**src/rtl/sinaleira_monitor.sv**
```systemverilog
// Traffic-light sequence monitor: decodes eight lamp inputs into a phase and flags illegal
// lamp patterns, bad transitions and wrong dwell times. Optional counters: SINALEIRA_MONITOR_STATS_EN.
module sinaleira_monitor #(
    parameter int T_S1G    = 1,
    parameter int T_YEL    = 2,
    parameter int T_S2G    = 4,
    parameter int T_PED    = 5,
    parameter int T_ALLRED = 1
) (
    input  logic       clk,
    input  logic       reset,
    input  logic       rua_1_vermelho,
    input  logic       rua_1_amarelo,
    input  logic       rua_1_verde,
    input  logic       rua_2_vermelho,
    input  logic       rua_2_amarelo,
    input  logic       rua_2_verde,
    input  logic       pedestre_vermelho,
    input  logic       pedestre_verde,
    input  logic       clr_fault,
    output logic [2:0] phase,
    output logic       fault,
    output logic [1:0] fault_code,
    output logic       ped_served
`ifdef SINALEIRA_MONITOR_STATS_EN
    ,
    output logic [7:0] cycle_count,
    output logic [7:0] ped_count
`endif
);

    typedef enum logic [2:0] {
        PH_ALLRED  = 3'd0,
        PH_S1G     = 3'd1,
        PH_S1Y     = 3'd2,
        PH_S2G     = 3'd3,
        PH_S2Y     = 3'd4,
        PH_PG      = 3'd5,
        PH_ILLEGAL = 3'd7
    } phase_t;

    typedef enum logic {SYNC, TRACK} state_t;

    localparam logic [3:0] REQ_S1G    = 4'(T_S1G);
    localparam logic [3:0] REQ_YEL    = 4'(T_YEL);
    localparam logic [3:0] REQ_S2G    = 4'(T_S2G);
    localparam logic [3:0] REQ_PED    = 4'(T_PED);
    localparam logic [3:0] REQ_ALLRED = 4'(T_ALLRED);

    logic [7:0] lamps;
    phase_t     cur;
    phase_t     prev_decode;
    phase_t     last_phase;
    state_t     state;
    logic [3:0] dwell;
    logic       allred_timed;
    logic [3:0] req;
    logic       req_known;
    logic [1:0] new_code;
    logic       load;
    logic       inc;
    logic       served;
    logic       cycle_done;

    assign lamps = {rua_1_vermelho, rua_1_amarelo, rua_1_verde,
                    rua_2_vermelho, rua_2_amarelo, rua_2_verde,
                    pedestre_vermelho, pedestre_verde};

    function automatic logic step_ok(input phase_t from, input phase_t to);
        case (from)
            PH_ALLRED: step_ok = (to == PH_S1G);
            PH_S1G:    step_ok = (to == PH_S1Y);
            PH_S1Y:    step_ok = (to == PH_S2G);
            PH_S2G:    step_ok = (to == PH_S2Y);
            PH_S2Y:    step_ok = (to == PH_S1G) || (to == PH_PG);
            PH_PG:     step_ok = (to == PH_ALLRED);
            default:   step_ok = 1'b0;
        endcase
    endfunction

    always_comb begin
        case (lamps)
            8'b100_100_10: cur = PH_ALLRED;
            8'b001_100_10: cur = PH_S1G;
            8'b010_100_10: cur = PH_S1Y;
            8'b100_001_10: cur = PH_S2G;
            8'b100_010_10: cur = PH_S2Y;
            8'b100_100_01: cur = PH_PG;
            default:       cur = PH_ILLEGAL;
        endcase
    end

    // ALLRED only has a required dwell when it was entered from pedestrian green
    always_comb begin
        req       = 4'd15;
        req_known = 1'b1;
        case (last_phase)
            PH_S1G:    req = REQ_S1G;
            PH_S1Y:    req = REQ_YEL;
            PH_S2G:    req = REQ_S2G;
            PH_S2Y:    req = REQ_YEL;
            PH_PG:     req = REQ_PED;
            PH_ALLRED: begin
                req       = REQ_ALLRED;
                req_known = allred_timed;
            end
            default:   req_known = 1'b0;
        endcase
    end

    always_comb begin
        new_code   = 2'b00;
        load       = 1'b0;
        inc        = 1'b0;
        served     = 1'b0;
        cycle_done = 1'b0;
        if (cur == PH_ILLEGAL) begin
            new_code = 2'b01;
        end else if (state == SYNC) begin
            load = (cur != prev_decode);
        end else if (cur == last_phase) begin
            if (req_known && dwell >= req) new_code = 2'b11;
            else                           inc = 1'b1;
        end else if (req_known && dwell < req) begin
            new_code = 2'b11;
        end else if (!step_ok(last_phase, cur)) begin
            new_code = 2'b10;
        end else begin
            load       = 1'b1;
            served     = (last_phase == PH_PG);
            cycle_done = served || (last_phase == PH_S2Y && cur == PH_S1G);
        end
    end

    always_ff @(posedge clk) begin
        if (reset) begin
            phase        <= 3'd0;
            fault        <= 1'b0;
            fault_code   <= 2'b00;
            ped_served   <= 1'b0;
            dwell        <= 4'd0;
            state        <= SYNC;
            prev_decode  <= PH_ILLEGAL;
            last_phase   <= PH_ALLRED;
            allred_timed <= 1'b0;
        end else begin
            prev_decode <= cur;
            phase       <= cur;
            ped_served  <= served;
            if (new_code != 2'b00) begin
                state <= SYNC;
                fault <= 1'b1;
                // Only the first fault is recorded unless it is being cleared this cycle
                if (!fault || clr_fault) fault_code <= new_code;
            end else begin
                if (clr_fault) begin
                    fault      <= 1'b0;
                    fault_code <= 2'b00;
                end
                if (load) begin
                    state        <= TRACK;
                    last_phase   <= cur;
                    dwell        <= 4'd1;
                    allred_timed <= (state == TRACK) && (last_phase == PH_PG);
                end else if (inc) begin
                    dwell <= (dwell == 4'd15) ? 4'd15 : dwell + 4'd1;
                end
            end
        end
    end

`ifdef SINALEIRA_MONITOR_STATS_EN
    always_ff @(posedge clk) begin
        if (reset) begin
            cycle_count <= 8'd0;
            ped_count   <= 8'd0;
        end else begin
            if (cycle_done) cycle_count <= cycle_count + 8'd1;
            if (ped_served) ped_count   <= ped_count + 8'd1;
        end
    end
`else
    logic unused_stats;
    assign unused_stats = cycle_done;
`endif

endmodule

```
**config.mk**
```make
export PLATFORM = ihp-sg13g2
export DESIGN_NAME = sinaleira_monitor
export DESIGN_NICKNAME = d
export VERILOG_FILES = /design/src/rtl/sinaleira_monitor.sv
export SDC_FILE = /design/constraint.sdc
export NUM_CORES = 1
export LEC_CHECK = 0
export BUFFER_PORTS_ARGS = -buffer_cell sg13g2_buf_2
export CORE_MARGIN = 35
export CORE_UTILIZATION = 35
export DETAILED_ROUTE_END_ITERATION = 10
export PLACE_DENSITY = 0.59
export SLEW_MARGIN = 40
export SYNTH_ARGS = -nofsm -noshare
export SYNTH_HDL_FRONTEND = slang
export SYNTH_SLANG_ARGS = --single-unit
```
**constraint.sdc**
```tcl
create_clock -name clk -period 2.1 [get_ports clk]
set_clock_uncertainty 0.2 [all_clocks]
set_input_delay 0.42 -clock clk [delete_from_list [all_inputs] [get_ports clk]]
set_output_delay 0.42 -clock clk [all_outputs]
set_load 0.01 [all_outputs]
```
==> reports/qor.csv, run 1 <==
stage,metric,value,unit
clock_tree,CTS Sinks,19,
detailed_routing,1st-pass router iterations,4,
setup_path,Worst Path Arrival,1850,ps
grt,GR Util All Layers,0.0310,
power,Leak,250,nW
clock_tree,setup bufs post-CTS,0,
timing,"Slew Viols, Final",0,
final_layout,share of cells above drive strength 1,0.113,
final_layout,ant diodes,0,
clock_tree,Max Root-Sink Buffers,2,
yosys,Syn Std Cell Area,2610,um2
yosys,syn_area_per_cell,13.5,um2
timing,Final setup viols,0,
floorplan,core area,7150,um2
final_layout,area of the multi-input gates,1570,um2
setup_path,"Req. time, crit path",1970,ps
floorplan,Die Area,24500,um2
yosys,most common cell in the synthesized netlist,nor2_1,
yosys,register area share after synthesis,0.356,
setup_path,crit path capture type,flop,
clock_tree,CTS tree,built,
yosys,Post-synth top cells,"nor2_1, dfrbpq_1, nor2b_1",
clock_tree,worst-skew pair later-pin latency,190,ps
final_layout,Final #Nets,286,
detailed_routing,Detailed Route WL,5520,um
power,Peak VDD IR,2.07,mV
yosys,xor/xnor share of the synthesized area,0.0222,
floorplan,Std-Cell Rows,22,
final_layout,area grow syn2layout,24.9,%
timing,Worst slew margin,0.900,
timing,Fmax achieved,504,MHz
job,Max Cap Violations,0,
timing,max-fanout violation count,0,
floorplan,chip height,156,um
timing,post-layout minimum cycle time,1980,ps
final_layout,share of the core filled with cells,0.457,
floorplan,die width,156,um
grt,initial antenna violation count,0,
yosys,Compound-Gate Fraction of Synth Area,0.164,
yosys,"Top FF cell, synth",dfrbpq_1,
detailed_routing,DR iter-0 viols,91,
grt,vias in the first global route,1539,
setup_path,critical setup path kind,input pin to flop,
floorplan,Top-Level Pins,18,
clock_tree,clock root cell,buf_4,
timing,Slew @ Worst Pin,252,ps
floorplan,tapcells inserted,0,
detailed_routing,WL/cell,20.2,um
placement,placed insts,268,
placement,Final Wtd Congestion,0.473,
setup_path,CP Max Fanout,6,
status,run status,finished clean,
timing,fin crit share,0.944,
yosys,main combinational cell family by area after synthesis,simple AND/OR/NAND/NOR gates,
placement,# port buffers,17,
yosys,YS warnings,1,
power,Power Total,743,uW
clock_tree,Clock transition at path regs,40,ps
detailed_routing,DRC Markers,0,
detailed_routing,vias per cell,5.75,
setup_path,Startpoint Class,input pin,
final_layout,fill count,460,
placement,hpwl dp,4540,um
clock_tree,hold buffers post-CTS,0,
clock_tree,post-cts resize count,0,
yosys,Yosys reg bits,19,
yosys,Synth top area share,0.356,
detailed_routing,ANT nets after route,0,
grt,largest net degree at the start of global routing,9,
yosys,simple-gate share of the synthesized area,0.387,
timing,Hold Fails Final Rpt,0,
floorplan,Initial Util,0.366,
min_path,HP Class,flop to flop,
final_layout,Reg area,931,um2
final_layout,Layout Cells excl Fill,274,
clock_tree,Num CTS Buffers,5,
clock_tree,H-tree depth,2,
timing,Fin Hold WS,95.9,ps
grt,global route overflow,0,
grt,first-pass GRT wire length,8990,um
power,Power Dens Cells,227,nW/um2
yosys,Cells after Synth,193,
yosys,Synth area leader,dfrbpq_1,
yosys,post-synthesis mux area share,0.0278,
timing,RSZ-0062 raised after global routing,false,
yosys,largest cells by area after synthesis,"dfrbpq_1, nor2_1, nor2b_1, a21oi_1, nor3_1",
detailed_routing,vias,1576,
yosys,Yosys cell types,32,
-- layout by cell type (no fill, tap or decap), drive strengths merged, types with 4 or more instances in the layout --
| cell | count |
|---|---|
| dfrbpq | 19 |
| nor2 | 22 |
| nand2b | 9 |
| and4 | 6 |
| a221oi | 4 |
| a21o | 5 |
| nand2 | 12 |
| mux2 | 4 |
| nor3 | 14 |
| a22oi | 6 |
| tiehi | 19 |
| nor2b | 16 |
| o21ai | 11 |
| buf | 68 |
| nand3 | 7 |
| nor4 | 5 |
| a21oi | 15 |
| inv | 11 |
-- final cells by class --
| class | instances | share of cell area |
|---|---|---|
| multi-input cells | 157 | 0.481 |
| repair buffers | 63 | 0.151 |
| tie cells | 19 | 0.0422 |
| clock inverters | 1 | 0.00167 |
| inverters | 10 | 0.0167 |
| clock buffers | 5 | 0.0222 |
| flip-flops and latches | 19 | 0.285 |
-- registers in the layout, indices dropped and copies added (netlist names) --
signal and cells:
phase 3, allred_timed 1, last_phase 3, prev_decode 3
dwell 4, ped_served 1, fault_code 2, state 1
fault 1
-- worst max-delay path: stages --
cell      delay, ps
buf_2            70
nor2b_1         130
buf_1            90
a22oi_1         130
nor2_1          160
a21oi_1         120
a221oi_1        270
and3_2          250
and4_1          170
nor3_1           30
-- where the power goes --
part | internal (mW) | switching [mW] | total [mW]
clock | 0.0890 | 0.0846 | 0.174
sequential | 0.487 | 0.00319 | 0.490
combinational | 0.0357 | 0.0431 | 0.0788
total | 0.611 | 0.131 | 0.743
-- layer usage --
metal / wire, um / vias up / track usage
Metal1: - / 846 / -
Metal2: 3130 / 700 / 0.0835
Metal3: 2260 / 30 / 0.0449
Metal4: 133 / 0 / 0
Metal5: 0 / - / 0
-- stage by stage --
stage | setup WS, ps | setup TNS (ps) | instance area, um2
finish | 117 | 0 | 3270
global route | 12.8 | 0 | 3270
CTS | 132 | 0 | 3270
detailed placement | -64.1 | -210 | 3190
global placement | -60.1 | -183 | 3190
floorplan | 160 | 0 | 2750
-- final timing paths --
kind | startpoint | endpoint | slack (ps) | depth (start not counted)
hold / removal | fault_code[1]$_SDFFE_PP0P_ | fault_code[1]$_SDFFE_PP0P_ | 100 | 2
setup reg to reg | last_phase[0]$_SDFFE_PP0P_ | dwell[2]$_SDFFE_PP0P_ | 330 | 9
hold reg to reg | fault_code[1]$_SDFFE_PP0P_ | fault_code[1]$_SDFFE_PP0P_ | 100 | 2
setup / recovery | pedestre_verde | dwell[2]$_SDFFE_PP0P_ | 120 | 10
-- logic make-up after synthesis --
group	after synthesis
and+or+nand+nor	108
AOI/OAI and AO/OA	41
DFF	19
buffers and inverters	16
xor gates and xnor gates	4
muxes	4
other	1
(Power assumes the default switching activity.)
==> inputs of run 2 (changes only) <==
--- a/config.mk
+++ b/config.mk
@@ -5,11 +5,11 @@
 export SDC_FILE = /design/constraint.sdc
 export NUM_CORES = 1
 export LEC_CHECK = 0
+export ABC_AREA = 1
 export BUFFER_PORTS_ARGS = -buffer_cell sg13g2_buf_2
-export CORE_MARGIN = 35
 export CORE_UTILIZATION = 35
 export DETAILED_ROUTE_END_ITERATION = 10
-export PLACE_DENSITY = 0.59
+export PLACE_DENSITY = 0.6
 export SLEW_MARGIN = 40
 export SYNTH_ARGS = -nofsm -noshare
 export SYNTH_HDL_FRONTEND = slang
==> run 2 against run 1 <==
Compared with the run above:
- worst hold slack improved by 10 ps
- utilization is 2.6 points lower
- highest routed layer unchanged
- cell count fell by 11%
- fmax grew 4.1%
- largest power group unchanged
- critical path type unchanged
==> reports/qor.csv, run 2 <==
stage,metric,value,unit,change
final_layout,Largest Register,dwell,,unchanged
timing,"Slew Viols, Final",0,,unchanged
setup_path,"Req. time, crit path",1950,ps,was 1970 ps
job,Max Cap Violations,0,,unchanged
yosys,YS warnings,1,,unchanged
yosys,syn_area_per_cell,12.5,um2,was 13.5 um2
yosys,Synth area leader,dfrbpq_1,,unchanged
yosys,register area share after synthesis,0.383,,was 0.356
power,Peak VDD IR,2.73,mV,was 2.07 mV
yosys,Cells after Synth,195,,was 193
timing,Worst slew margin,0.880,,was 0.900
detailed_routing,WL/cell,17.3,um,was 20.2 um
placement,hpwl dp,3420,um,was 4540 um
placement,# port buffers,17,,unchanged
yosys,Yosys reg bits,19,,unchanged
status,run status,finished clean,,unchanged
timing,Fmax achieved,525,MHz,was 504 MHz
floorplan,Top-Level Pins,18,,unchanged
yosys,post-synthesis mux area share,0,,was 0.0278
clock_tree,hold buffers post-CTS,0,,unchanged
final_layout,share of cells above drive strength 1,0.213,,was 0.113
grt,global route overflow,0,,unchanged
placement,Final Wtd Congestion,0.491,,was 0.473
floorplan,Initial Util,0.369,,was 0.366
detailed_routing,1st-pass router iterations,4,,unchanged
final_layout,post-route cell area,2840,um2,was 3270 um2
power,Power Total,741,uW,was 743 uW
final_layout,"most common cell after layout, fill and taps aside",nand2_1,,was buf_1
detailed_routing,Metal2 Wirelength,2270,um,was 3130 um
detailed_routing,DRC Markers,0,,unchanged
clock_tree,H-tree depth,2,,unchanged
clock_tree,Clock transition at path regs,40,ps,about the same
clock_tree,clock root cell,buf_4,,unchanged
clock_tree,CTS Sinks,19,,unchanged
yosys,main combinational cell family by area after synthesis,simple AND/OR/NAND/NOR gates,,unchanged
power,Leak,239,nW,was 250 nW
yosys,xor/xnor share of the synthesized area,0,,was 0.0222
final_layout,highest-count cells in the layout ignoring fill and taps,"nand2_1, inv_1, nand3_1, dfrbpq_1, tiehi",,"was buf_1, nor2_1, buf_2, dfrbpq_1, tiehi"
floorplan,Die Area,14000,um2,was 24500 um2
grt,GR Util All Layers,0.0440,,was 0.0310
setup_path,worst r2r path cells,11,,was 9
grt,first-pass GRT wire length,6870,um,was 8990 um
timing,Final TNS setup,0,ps,unchanged
final_layout,Final #Nets,256,,was 286
final_layout,Layout Cells excl Fill,244,,was 274
timing,fin crit share,0.907,,was 0.944
min_path,HP Class,flop to flop,,unchanged
final_layout,ant diodes,0,,unchanged
floorplan,chip height,118,um,was 156 um
grt,initial antenna violation count,0,,unchanged
clock_tree,CTS tree,built,,unchanged
clock_tree,Max Root-Sink Buffers,2,,unchanged
detailed_routing,ANT nets after route,0,,unchanged
setup_path,critical setup path kind,input pin to flop,,unchanged
min_path,WHS Path Cells,2,,unchanged
detailed_routing,Detailed Route WL,4230,um,was 5520 um
placement,DP Area,2770,um2,was 3190 um2
floorplan,Std-Cell Rows,21,,was 22
yosys,Syn Std Cell Area,2430,um2,was 2610 um2
detailed_routing,vias,1319,,was 1576
clock_tree,worst-skew pair later-pin latency,190,ps,about the same
grt,vias in the first global route,1268,,was 1539
setup_path,Startpoint Class,input pin,,unchanged
setup_path,Worst Path Arrival,1760,ps,was 1850 ps
power,Power Dens Cells,261,nW/um2,was 227 nW/um2
detailed_routing,wire length on Metal3,1900,um,was 2260 um
timing,post-layout minimum cycle time,1900,ps,was 1980 ps
yosys,Yosys cell types,25,,was 32
final_layout,max reg flops,4,,unchanged
grt,largest net degree at the start of global routing,9,,unchanged
timing,Final setup viols,0,,unchanged
detailed_routing,vias per cell,5.41,,was 5.75
floorplan,die width,118,um,was 156 um
setup_path,CP Max Fanout,7,,was 6
timing,Slew @ Worst Pin,300,ps,was 252 ps
yosys,most common cell in the synthesized netlist,nand2_1,,was nor2_1
timing,max-fanout violation count,0,,unchanged
timing,Hold Fails Final Rpt,0,,unchanged
yosys,Compound-Gate Fraction of Synth Area,0.110,,was 0.164
clock_tree,Num CTS Buffers,5,,unchanged
final_layout,share of the core filled with cells,0.431,,was 0.457
detailed_routing,DR WL Metal4,63,um,was 133 um
yosys,Synth top area share,0.383,,was 0.356
clock_tree,post-cts resize count,0,,unchanged
floorplan,tapcells inserted,0,,unchanged
detailed_routing,DR iter-0 viols,41,,was 91
floorplan,core area,6590,um2,was 7150 um2
placement,placed insts,238,,was 268
clock_tree,setup bufs post-CTS,0,,unchanged
final_layout,area grow syn2layout,16.9,%,was 24.9%
yosys,Post-synth top cells,"nand2_1, inv_1, dfrbpq_1, nand3_1, nor2_1",,"was nor2_1, dfrbpq_1, nor2b_1"
setup_path,crit path capture type,flop,,unchanged
yosys,simple-gate share of the synthesized area,0.420,,was 0.387
yosys,largest cells by area after synthesis,"dfrbpq_1, nand2_1, nand3_1, inv_1, nand2_2",,"was dfrbpq_1, nor2_1, nor2b_1, a21oi_1, nor3_1"
yosys,"Top FF cell, synth",dfrbpq_1,,unchanged
detailed_routing,top layer reached by signal wires,Metal4,,unchanged
timing,RSZ-0062 raised after global routing,false,,unchanged
[run 2: cell type report]
class / instances / area (um2)
tie cells: 19 / 138
clock buffers: 5 / 72.6
repair buffers: 27 / 234
clock inverters: 1 / 5.44
inverters: 31 / 172
flip-flops and latches: 19 / 931
multi-input cells: 142 / 1290
fillers: 439 / 3750
[run 2: critical path, stage by stage]
cell,delay (ps)
buf_2,70
inv_2,30
nor2_2,70
nand2_2,100
nor2_1,130
nor2_2,90
nand2_2,80
inv_1,70
a22oi_1,80
o21ai_1,60
a221oi_1,140
o21ai_1,110
nand2_2,80
nand2_2,130
nor3_1,100
[run 2: final timing paths]
check | start | endpoint | slack (ps)
max | pedestre_vermelho | dwell[1]$_SDFFE_PP0P_ | 200
min | fault_code[1]$_SDFFE_PP0P_ | fault_code[1]$_SDFFE_PP0P_ | 110
max reg2reg | last_phase[1]$_SDFFE_PP0P_ | dwell[2]$_SDFFE_PP0P_ | 240
min reg2reg | fault_code[1]$_SDFFE_PP0P_ | fault_code[1]$_SDFFE_PP0P_ | 110
[run 2: per-stage QoR]
stage          worst slack [ps]  hold slack (ps)
6_report                    196              106
5_1_grt                    30.7              124
4_1_cts                     224              109
3_5_place_dp               28.9             95.9
3_3_place_gp               18.2             96.0
2_1_floorplan               250             79.0
[run 2: cells by family after synthesis]
kind of cell           after synthesis
AO/OA/AOI/OAI                       27
buffers and inverters               33
flip-flops                          19
other                                1
AND/OR/NAND/NOR                    115
[run 2: power breakdown]
group | total [mW] | switching, mW | internal, mW
combinational | 0.0701 | 0.0460 | 0.0241
clock | 0.175 | 0.0861 | 0.0890
sequential | 0.496 | 0.00481 | 0.491
total | 0.741 | 0.137 | 0.604
[run 2: metal layers]
metal   track usage  vias up
Metal5            0        -
Metal4            0        0
Metal3       0.0717       18
Metal2        0.109      580
Metal1            -      721
==> inputs of run 3 (changes only) <==
--- a/config.mk
+++ b/config.mk
@@ -9,6 +9,7 @@
 export BUFFER_PORTS_ARGS = -buffer_cell sg13g2_buf_2
 export CORE_UTILIZATION = 35
 export DETAILED_ROUTE_END_ITERATION = 10
+export GPL_TIMING_DRIVEN = 0
 export PLACE_DENSITY = 0.6
 export SLEW_MARGIN = 40
 export SYNTH_ARGS = -nofsm -noshare
==> run 3 against run 2 <==
Compared with the run above:
- utilization fell by 0.50 points
- worst hold slack improved by 0.88 ps
- setup slack got worse by 32 ps
- first-iteration DRC count fell by 7.3%
- fmax fell by 1.6%
- cell count fell by 2.5%
- clock power barely moved
- flip-flop and latch count did not move
- total power fell by 0.58%
- routed wire length fell by 1.7%
- via count fell by 4.2%
- global-route usage barely moved
- critical path type unchanged
- largest cell class unchanged
- highest routed layer unchanged
==> reports/qor.csv, run 3 (synthesis gave the netlist of run 2 again) <==
stage,metric,value,unit,change
clock_tree,CTS tree,built,,unchanged
power,Power Dens Cells,262,nW/um2,was 261 nW/um2
clock_tree,hold buffers post-CTS,0,,unchanged
clock_tree,Max Root-Sink Buffers,2,,unchanged
power,Gate power share,0.092,,was 0.095
timing,Fmax achieved,517,MHz,was 525 MHz
power,Leak,245,nW,was 239 nW
floorplan,die width,118,um,unchanged
floorplan,core area,6590,um2,unchanged
clock_tree,H-tree depth,2,,unchanged
detailed_routing,Metal2 Wirelength,2240,um,was 2270 um
clock_tree,Num CTS Buffers,5,,unchanged
detailed_routing,DR iter-0 viols,38,,was 41
min_path,hold_sp,fault_code[0]$_SDFFE_PP0P_,,was fault_code[1]$_SDFFE_PP0P_
timing,setup slack after layout,164,ps,was 196 ps
placement,hpwl dp,3350,um,was 3420 um
timing,RSZ-0062 raised after global routing,false,,unchanged
clock_tree,Clock transition at path regs,40,ps,about the same
placement,Place WS,-43.8,ps,was 28.9 ps
final_layout,area grow syn2layout,15.6,%,was 16.9%
detailed_routing,ANT nets after route,0,,unchanged
setup_path,crit path capture type,flop,,unchanged
grt,GR Util All Layers,0.0443,,was 0.0440
clock_tree,clock root cell,buf_4,,unchanged
power,Clock power frac,0.234,,was 0.237
final_layout,Final #Nets,250,,was 256
timing,max-fanout violation count,0,,unchanged
timing,fin crit share,0.922,,was 0.907
final_layout,ant diodes,0,,unchanged
detailed_routing,vias,1264,,was 1319
setup_path,CP startpoint,pedestre_vermelho,,unchanged
grt,first-pass GRT wire length,6940,um,was 6870 um
status,run status,finished clean,,unchanged
detailed_routing,Detailed Route WL,4160,um,was 4230 um
final_layout,Layout Cells excl Fill,238,,was 244
grt,initial antenna violation count,0,,unchanged
power,Net Sw Frac,0.181,,was 0.185
final_layout,fill count,426,,was 439
job,Max Cap Violations,0,,unchanged
setup_path,CP Max Fanout,7,,unchanged
setup_path,Worst Path Arrival,1790,ps,was 1760 ps
setup_path,critical setup path kind,input pin to flop,,unchanged
timing,post-layout minimum cycle time,1940,ps,was 1900 ps
floorplan,tapcells inserted,0,,unchanged
timing,"Slew Viols, Final",0,,unchanged
setup_path,Worst R2R Start,last_phase[2]$_SDFFE_PP0P_,,was last_phase[1]$_SDFFE_PP0P_
placement,placed insts,230,,was 238
power,Psw,133,uW,was 137 uW
min_path,HP Class,flop to flop,,unchanged
timing,Hold Fails Final Rpt,0,,unchanged
grt,vias in the first global route,1271,,was 1268
floorplan,Initial Util,0.369,,unchanged
power,Reg power frac,0.674,,was 0.669
setup_path,Startpoint Class,input pin,,unchanged
timing,Slew @ Worst Pin,248,ps,was 300 ps
placement,Final Wtd Congestion,0.436,,was 0.491
detailed_routing,1st-pass router iterations,4,,unchanged
final_layout,Largest Register,dwell,,unchanged
timing,Final setup viols,0,,unchanged
floorplan,Std-Cell Rows,21,,unchanged
final_layout,max reg flops,4,,unchanged
grt,largest net degree at the start of global routing,9,,unchanged
grt,global route overflow,0,,unchanged
detailed_routing,DR WL Metal4,130,um,was 63 um
final_layout,Reg area,931,um2,unchanged
power,Peak VDD IR,3.77,mV,was 2.73 mV
timing,Worst slew margin,0.901,,was 0.880
clock_tree,CTS Sinks,19,,unchanged
power,internal power,603,uW,was 604 uW
detailed_routing,DRC Markers,0,,unchanged
floorplan,Die Area,14000,um2,unchanged
final_layout,highest-count cells in the layout ignoring fill and taps,"nand2_1, inv_1, nand3_1, dfrbpq_1, tiehi",,unchanged
detailed_routing,vias per cell,5.31,,was 5.41
final_layout,area of the multi-input gates,1290,um2,about the same
floorplan,Top-Level Pins,18,,unchanged
placement,# port buffers,16,,was 17
final_layout,share of cells above drive strength 1,0.218,,was 0.213
clock_tree,worst-skew pair later-pin latency,190,ps,about the same
setup_path,"Req. time, crit path",1950,ps,about the same
detailed_routing,wire length on Metal3,1780,um,was 1900 um
floorplan,chip height,118,um,unchanged
final_layout,"most common cell after layout, fill and taps aside",nand2_1,,unchanged
detailed_routing,WL/cell,17.5,um,was 17.3 um
run 3: critical path, stage by stage:
cell and delay (ps):
buf_2 70, inv_2 30, nor2_2 70, nand2_2 110
nor2_2 120, nor2_2 80, nand3_1 80, buf_8 90
nand2_2 60, nand2_1 60, nand2_2 70, nand2b_1 50
nand2_1 60, nand2_2 50, nand2_2 50, nand2_2 90
nand2_2 140, nor3_1 110
run 3: power groups by stage:
stage	clock network, mW	registers [mW]	logic (mW)
after CTS	0.182	0.496	0.0676
after global routing	0.199	0.497	0.0773
after detailed placement	0	0.502	0.0674
after floorplan	0	0.502	0.0431
final	0.173	0.497	0.0675
after global placement	0	0.502	0.0664
run 3: through the flow:
| stage | instance area (um2) | hold WS [ps] | total power, mW | utilization | setup TNS (ps) |
|---|---|---|---|---|---|
| floorplan | 2560 | 79.0 | 0.545 | - | 0 |
| global placement | 2710 | 97.6 | 0.568 | 0.411 | -194 |
| detailed placement | 2710 | 99.0 | 0.569 | 0.412 | -116 |
| CTS | 2790 | 113 | 0.746 | 0.424 | 0 |
| global route | 2810 | 138 | 0.773 | 0.426 | 0 |
| finish | 2810 | 107 | 0.737 | 0.426 | 0 |
run 3: layout make-up:
type                            instances  area share
Buffer                                  2      0.0110
Clock buffer                            5      0.0258
Clock inverter                          1     0.00194
Inverter                               31      0.0613
Multi-Input combinational cell        142       0.460
Sequential cell                        19       0.331
Tie cell                               19      0.0491
Timing Repair Buffer                   19      0.0594
run 3: metal layers:
metal / global-route usage / share of wire
Metal2: 0.112 / 0.54
Metal3: 0.0702 / 0.43
Metal5: 0 / 0
Metal4: 0 / 0.031
run 3: timing repair:
| action | CTS | global route |
|---|---|---|
| resized for setup | 0 | 1 |
| setup buffers | 0 | 2 |
| endpoints found under the setup margin | 0 | 2 |
run 3: final timing paths:
check             slack (ps)  cells after the start                         end
setup / recovery         160                     18       dwell[1]$_SDFFE_PP0P_
hold / removal           110                      2  fault_code[0]$_SDFFE_PP0P_
setup reg to reg         270                     14       dwell[0]$_SDFFE_PP0P_
hold reg to reg          110                      2  fault_code[0]$_SDFFE_PP0P_
